--- config.mk ---
export PLATFORM = ihp-sg13g2
export DESIGN_NAME = c_step_sequencer
export DESIGN_NICKNAME = d
export VERILOG_FILES = /design/src/rtl/c_step_seq_pkg.sv /design/src/rtl/c_step_counter.sv /design/src/rtl/c_step_sequencer.sv
export SDC_FILE = /design/constraint.sdc
export NUM_CORES = 1
export LEC_CHECK = 0
export BUFFER_PORTS_ARGS = -buffer_cell sg13g2_buf_2
export CORE_AREA = 20 20 83 86
export CTS_CLUSTER_DIAMETER = 100
export DETAILED_ROUTE_END_ITERATION = 7
export DIE_AREA = 0 0 103 106
export GPL_TIMING_DRIVEN = 0
export SYNTH_ARGS = -nofsm -noshare
export SYNTH_HDL_FRONTEND = slang
export SYNTH_SLANG_ARGS = --single-unit
--- constraint.sdc ---
create_clock -name clk -period 1 [get_ports clk]
set_input_delay 0.1 -clock clk [delete_from_list [all_inputs] [get_ports clk]]
set_output_delay 0.1 -clock clk [all_outputs]
set_load 0.02 [all_outputs]
--- src/rtl/c_step_seq_pkg.sv ---
// ============================================================================
// Module   : c_step_seq_pkg
// Brief    : Shared encodings and constants for the control-step sequencer.
// Revision : 1.0
// ============================================================================
`default_nettype none

package c_step_seq_pkg;

    typedef enum logic [0:0] {
        ST_IDLE = 1'b0,
        ST_RUN  = 1'b1
    } state_t;

    localparam int         SEL_W_DEFAULT = 3;
    localparam logic [2:0] STEP_LAST_MAX = 3'd7;

endpackage

`default_nettype wire

--- src/rtl/c_step_counter.sv ---
// ============================================================================
// Module   : c_step_counter
// Brief    : Step counter with clear, load-zero, hold, increment and
//            terminal compare against the latched last-step index.
// Revision : 1.0
// ============================================================================
`default_nettype none

module c_step_counter #(
    parameter int SEL_W = 3
) (
    input  logic             clk,
    input  logic             rst,
    input  logic             clr,
    input  logic             load,
    input  logic             inc,
    input  logic [SEL_W-1:0] len_q,
    output logic [SEL_W-1:0] cnt,
    output logic             term
);

    logic [SEL_W-1:0] r_cnt;

    always_ff @(posedge clk) begin
        if (rst || clr) begin
            r_cnt <= '0;
        end else if (load) begin
            r_cnt <= '0;
        end else if (inc) begin
            r_cnt <= r_cnt + SEL_W'(1);
        end
    end

    assign cnt  = r_cnt;
    assign term = (r_cnt == len_q);

endmodule

`default_nettype wire

--- src/rtl/c_step_sequencer.sv ---
// ============================================================================
// Module   : c_step_sequencer
// Brief    : Control-step sequencer (start/stall/abort, 1..8 steps, done).
//            Optional back-to-back chaining: C_STEP_SEQ_CHAIN_EN.
// Revision : 1.0
// ============================================================================
`default_nettype none

module c_step_sequencer
    import c_step_seq_pkg::*;
#(
    parameter int SEL_W = SEL_W_DEFAULT
) (
    input  logic             clk,
    input  logic             rst,
    input  logic             start,
    input  logic [SEL_W-1:0] len,
    input  logic             stall,
    input  logic             abort,
    output logic [SEL_W-1:0] sel,
    output logic             dis,
    output logic             busy,
    output logic             done
);

    state_t           r_state;
    state_t           w_state_nxt;
    logic [SEL_W-1:0] r_len_q;
    logic [SEL_W-1:0] w_len_nxt;
    logic             r_done;
    logic             w_done_nxt;
    logic             w_clr;
    logic             w_load;
    logic             w_inc;
    logic             w_term;
    logic [SEL_W-1:0] w_cnt;

    c_step_counter #(
        .SEL_W (SEL_W)
    ) u_counter (
        .clk   (clk),
        .rst   (rst),
        .clr   (w_clr),
        .load  (w_load),
        .inc   (w_inc),
        .len_q (r_len_q),
        .cnt   (w_cnt),
        .term  (w_term)
    );

    always_ff @(posedge clk) begin
        if (rst) begin
            r_state <= ST_IDLE;
            r_len_q <= '0;
            r_done  <= 1'b0;
        end else begin
            r_state <= w_state_nxt;
            r_len_q <= w_len_nxt;
            r_done  <= w_done_nxt;
        end
    end

    // Priority: abort > stall > advance/start (rst handled in the registers).
    always_comb begin
        w_state_nxt = r_state;
        w_len_nxt   = r_len_q;
        w_done_nxt  = 1'b0;
        w_clr       = 1'b0;
        w_load      = 1'b0;
        w_inc       = 1'b0;
        case (r_state)
            ST_IDLE: begin
                if (start && !abort) begin
                    w_state_nxt = ST_RUN;
                    w_len_nxt   = len;
                    w_load      = 1'b1;
                end
            end
            ST_RUN: begin
                if (abort) begin
                    w_state_nxt = ST_IDLE;
                    w_clr       = 1'b1;
                end else if (stall) begin
                    w_state_nxt = ST_RUN;
                end else if (w_term) begin
                    w_done_nxt = 1'b1;
`ifdef C_STEP_SEQ_CHAIN_EN
                    if (start) begin
                        w_len_nxt = len;
                        w_load    = 1'b1;
                    end else begin
                        w_state_nxt = ST_IDLE;
                        w_clr       = 1'b1;
                    end
`else
                    w_state_nxt = ST_IDLE;
                    w_clr       = 1'b1;
`endif
                end else begin
                    w_inc = 1'b1;
                end
            end
            default: begin
                w_state_nxt = ST_IDLE;
                w_clr       = 1'b1;
            end
        endcase
    end

    assign sel  = w_cnt;
    assign busy = (r_state == ST_RUN);
    assign dis  = (r_state == ST_IDLE);
    assign done = r_done;

endmodule

`default_nettype wire

**Word-level counts from Yosys, hierarchy flattened**

Index checks and enable logic that the tools add are counted.

- Flip-flop bits (word level): 8
- Input bits: 8
- Word-level logic and storage cells: 26
- Output and inout bits: 6

- Muxes and demuxes: 13
- Reduce and logical (&&, ||, !) cells: 6
- Eq/ne operators: 1
- Add/sub/neg operators: 1
- Bitwise gates (word level): 1

Operators with widths:

| cell | number |
|---|---|
| 1-bit two-way mux | 12 |
| 3-bit by 1-bit adder with 3-bit output (second input constant) | 1 |
| 3-bit equality test | 1 |
| 3-bit OR reduction | 1 |
| 1-bit one-hot mux with 2 select lines | 1 |
| 2-bit AND reduction | 1 |
| 2-bit OR reduction | 1 |
| 1-bit logical AND | 1 |
| 1-bit zero test | 1 |
| 1-bit logical OR | 1 |
| 1-bit inverter | 1 |

**Depth between registers and ports, before layout**

- Word-level depth: 7
- Gate-level depth with buffers: 4
- Mapped depth without buffers: 4

**Modules after synthesis**

A second synthesis with hierarchy kept.

- Cell total of the unflattened synthesis: 43
- Area total of the unflattened synthesis: 789.3 um^2

By module, submodules not included:

| module | cells an instance | sequential area each (um^2) | area each (um^2) | instances |
|---|---|---|---|---|
| c_step_sequencer | 27 | 244.9 | 479.0 | 1 |
| c_step_counter | 16 | 147.0 | 310.3 | 1 |

**Least setup slack after synthesis**

Ideal clock, no wire load.

- Path kind: register to register
- Start point: register r_state, in the netlist busy
- End point: register u_counter.r_cnt[2], in the netlist u_counter.cnt[2]
- Library setup time: 138 ps
- Arrival: 876 ps
- Clock period less this slack: 1014 ps
- Data required time: 862 ps
- Path buffers: 0
- Setup slack: -14 ps
- Cell stages (with the launch flop): 5
- Cells stage by stage: dfrbpq_1 > nor2b_2 > nand4_1 > or3_1 > a221oi_1

- Cells in the longest elaborated chain, start to end: 3
- Elaborated cells on any way between the ends: 5
- Those cells by class: 3 x mux; 2 x reduce/logical

Ends and longest elaborated chain:

| element | line | source |
|---|---|---|
| start, declared | c_step_sequencer.sv:26 | `state_t r_state;` |
| start signal, assigned | c_step_sequencer.sv:57 | `r_state <= w_state_nxt;` |
| 1-bit two-way mux | c_step_sequencer.sv:71 | `case (r_state)` |
| 1-bit logical OR | c_step_counter.sv:25 | `if (rst \|\| clr) begin` |
| 2-bit OR reduction (no line) | - |  |
| end signal, assigned | c_step_counter.sv:30 | `r_cnt <= r_cnt + SEL_W'(1);` |
| end, declared | c_step_counter.sv:22 | `logic [SEL_W-1:0] r_cnt;` |

Several ways; a longest one is shown, not always the timed one.
A chain may end at the register's enable or synchronous reset.

**Worst setup path after layout**

Same ends and word-level chain as after synthesis.

==> impl_metrics.csv <==
group,metric,value,unit
detailed_routing,vias_per_cell,5.054,
detailed_routing,drcViolationCount,0,
critical_path,start_kind,"register",
cells_and_area,antenna_cells,0,
hold_path,holdPathEnd,"busy$_SDFF_PP0_",
clock_network,clkLatencyLatePin,0.15,ns
clock_network,clock_path_buffers,2,
die,coreArea,0.003774,mm2
sta,whs,0.1080,ns
die,die_x,103,um
power_and_ir_drop,p_per_area,553.0,mW/mm2
clock_network,cts_hold_buf,0,
critical_path,critPathKind,"register to register",
sta,min_period,0.9713,ns
cells_and_area,drive_gt1_share,27.17,%
detailed_routing,drt_iter0_markers,39,
die,nWellTaps,0,
synthesis,synth_cell_types,20,
grt,grt_max_degree,9,
critical_path,arrival,0.99,ns
power_and_ir_drop,p_leak,163.1,nW
job,drv_cap,0,
place,gp_congestion,0.5201,
grt,grt_pass1_wl,2.700,mm
status,status,"completed",
die,chipHeight,106,um
clock_network,tritoncts,"done",
power_and_ir_drop,sw_frac_of_total,16.53,%
sta,fmax,1030,MHz
synthesis,yosysWarnings,1,
grt,grt_pass1_vias,456,
cells_and_area,final_util,31.25,%
hold_path,hp-class,"primary input to register",
power_and_ir_drop,pwr-share-comb,10.7,%
detailed_routing,drt-total-wl,1.816,mm
detailed_routing,wl_per_cell,19.74,um
critical_path,r2r_setup_slack,0.03,ns
synthesis,syn-cell-area,829.2,um2
clock_network,clock_sinks,8,
critical_path,cp_max_fo,8,
hold_path,hold_start,"abort",
detailed_routing,wl_metal2,1.019,mm
sta,rsz0062_at_grt,"yes",
detailed_routing,dr.pass1.iters,3,
power_and_ir_drop,ir_drop,2.607,mV
sta,slew_headroom,93.47,%
detailed_routing,vias,465,
cells_and_area,nets,101,
synthesis,seq_area_frac_synth,47.27,%
synthesis,synth_seq_cells,8,
place,portBuffers,13,
die,start_util,21.97,%
critical_path,cp.required,1.01,ns
detailed_routing,ant_nets,0,
die,die_area,0.01092,mm2
place,dp.cells,73,
sta,hold_viol,0,
power_and_ir_drop,p_int,0.5442,mW
hold_path,hold_depth,2,
critical_path,r2r-start,"busy$_SDFF_PP0_",
power_and_ir_drop,p_sw,0.1078,mW
clock_network,cts-root-buf,"buf_2",
power_and_ir_drop,total_power,0.6522,mW
grt,antenna_found_initial,0,
sta,drv_fanout,0,
synthesis,syn_avg_cell_area,15.95,um2
sta,post-route-period-util,97.13,%
sta,setup_viol,0,
cells_and_area,final_cell_mix,"18 x buf_2, 14 x buf_1, 8 x tiehi",
critical_path,ff2ff_path_depth,5,
cells_and_area,layout.cells.non_filler,92,
power_and_ir_drop,seq_power_share,68.4,%
clock_network,clkTransAtPathRegs,0.05,ns
die,num_rows,16,
synthesis,syn_inst,52,
critical_path,r2r-end,"u_counter.cnt[2]$_SDFFE_PP0P_",
detailed_routing,dr_wl_metal3,778,um
die,ios,14,
cells_and_area,area_growth,42.23,%
grt,gr-total-overflow,0,
cells_and_area,final_common_cell,"buf_2",
power_and_ir_drop,p_clk_share,21.0,%
clock_network,htree_levels,1,
sta,worst_pin_slew,0.1636,ns
grt,grt_usage,2.322,%
critical_path,crit_path_end_kind,"register",
detailed_routing,metal4_length,18,um
sta,report.final.slew_viol_count,0,
sta,skew,0.001971,ns
clock_network,numCtsBuffers,3,
==> power by group through the flow <==
| stage | Clock, mW | Sequential [mW] | Combinational (mW) |
|---|---|---|---|
| 2_1_floorplan | 0 | 0.453 | 0.0302 |
| 3_3_place_gp | 0 | 0.453 | 0.0531 |
| 5_1_grt | 0.162 | 0.445 | 0.0774 |
| 3_5_place_dp | 0 | 0.451 | 0.0563 |
| 4_1_cts | 0.142 | 0.445 | 0.0630 |
| 6_report | 0.137 | 0.446 | 0.0695 |
==> routing by layer <==
| metal | global-route usage, % | part of all wire (%) | vias up |
|---|---|---|---|
| Metal5 | 0 | 0 | - |
| Metal4 | 0 | 0.99 | 0 |
| Metal3 | 4.213 | 43 | 4 |
| Metal2 | 5.195 | 56 | 193 |
| Metal1 | - | - | 268 |
==> registers in the layout, summed over array words and instances, names as in the netlist <==
register and flops:
u_counter.cnt 3, r_len_q 3, done 1, busy 1
==> logic make-up after synthesis <==
logic type,count (synthesis),share of synthesized area [%]
AND/OR/NAND/NOR,24,27.79
buffers and inverters,2,1.313
AO/OA/AOI/OAI,14,17.50
flip-flops,8,47.27
XOR/XNOR,3,5.252
other,1,0.8753
==> critical path, cell delays in order (launching register included) <==
cell and delay, ns:
dfrbpq_2 0.21, buf_8 0.08, nor2b_2 0.12, nand4_1 0.15, or3_1 0.16, a221oi_1 0.13
==> stage by stage <==
stage               setup WS (ns)  setup TNS [ns]  area [um2]
floorplan                 0.02081               0       881.8
global placement         -0.06107         -0.1789       999.7
detailed placement        -0.1179         -0.2417        1007
CTS                      0.002817               0        1114
global route             -0.07911         -0.2249        1179
finish                    0.02866               0        1179
==> area by class of cell <==
cell class | count | area (um2)
tie cells | 8 | 58.06
repair buffers | 29 | 254.0
fillers | 274 | 2595
clock buffers | 4 | 34.47
flip-flops and latches | 8 | 399.2
inverters | 2 | 10.89
multi-input cells | 41 | 422.8
==> what timing repair did <==
item | in CTS | in global routing
pin swaps | 5 | 8
resized for setup | 4 | 4
setup buffers | 8 | 7
endpoints found under the setup margin | 3 | 3
==> worst max-delay path by stage <==
stage | start | slack, ns | endpoint
global placement | u_counter.cnt[0]$_SDFFE_PP0P_ | -0.06 | u_counter.cnt[1]$_SDFFE_PP0P_
finish | busy$_SDFF_PP0_ | 0.03 | u_counter.cnt[2]$_SDFFE_PP0P_
floorplan | u_counter.cnt[0]$_SDFFE_PP0P_ | 0.02 | u_counter.cnt[0]$_SDFFE_PP0P_
CTS | busy$_SDFF_PP0_ | 0.003 | u_counter.cnt[0]$_SDFFE_PP0P_
detailed placement | busy$_SDFF_PP0_ | -0.12 | u_counter.cnt[2]$_SDFFE_PP0P_
global route | u_counter.cnt[0]$_SDFFE_PP0P_ | -0.08 | u_counter.cnt[0]$_SDFFE_PP0P_
==> cells in the mapped netlist (all sizes together) <==
cell type	count	share of area, %
and4	1	1.8
or3	2	3.1
and3	2	3.1
nand3	1	1.1
nor2	2	1.8
dfrbpq	8	47
nand4	1	1.3
nor3	3	3.3
inv	2	1.3
a221oi	3	5.3
a22oi	1	1.3
nor2b	2	2.6
nor4	1	1.3
tiehi	1	0.88
nand2b	3	3.3
o21ai	7	7.7
nand2	6	5.3
xnor2	3	5.3
a21oi	3	3.3
(Power assumes the default switching activity.)
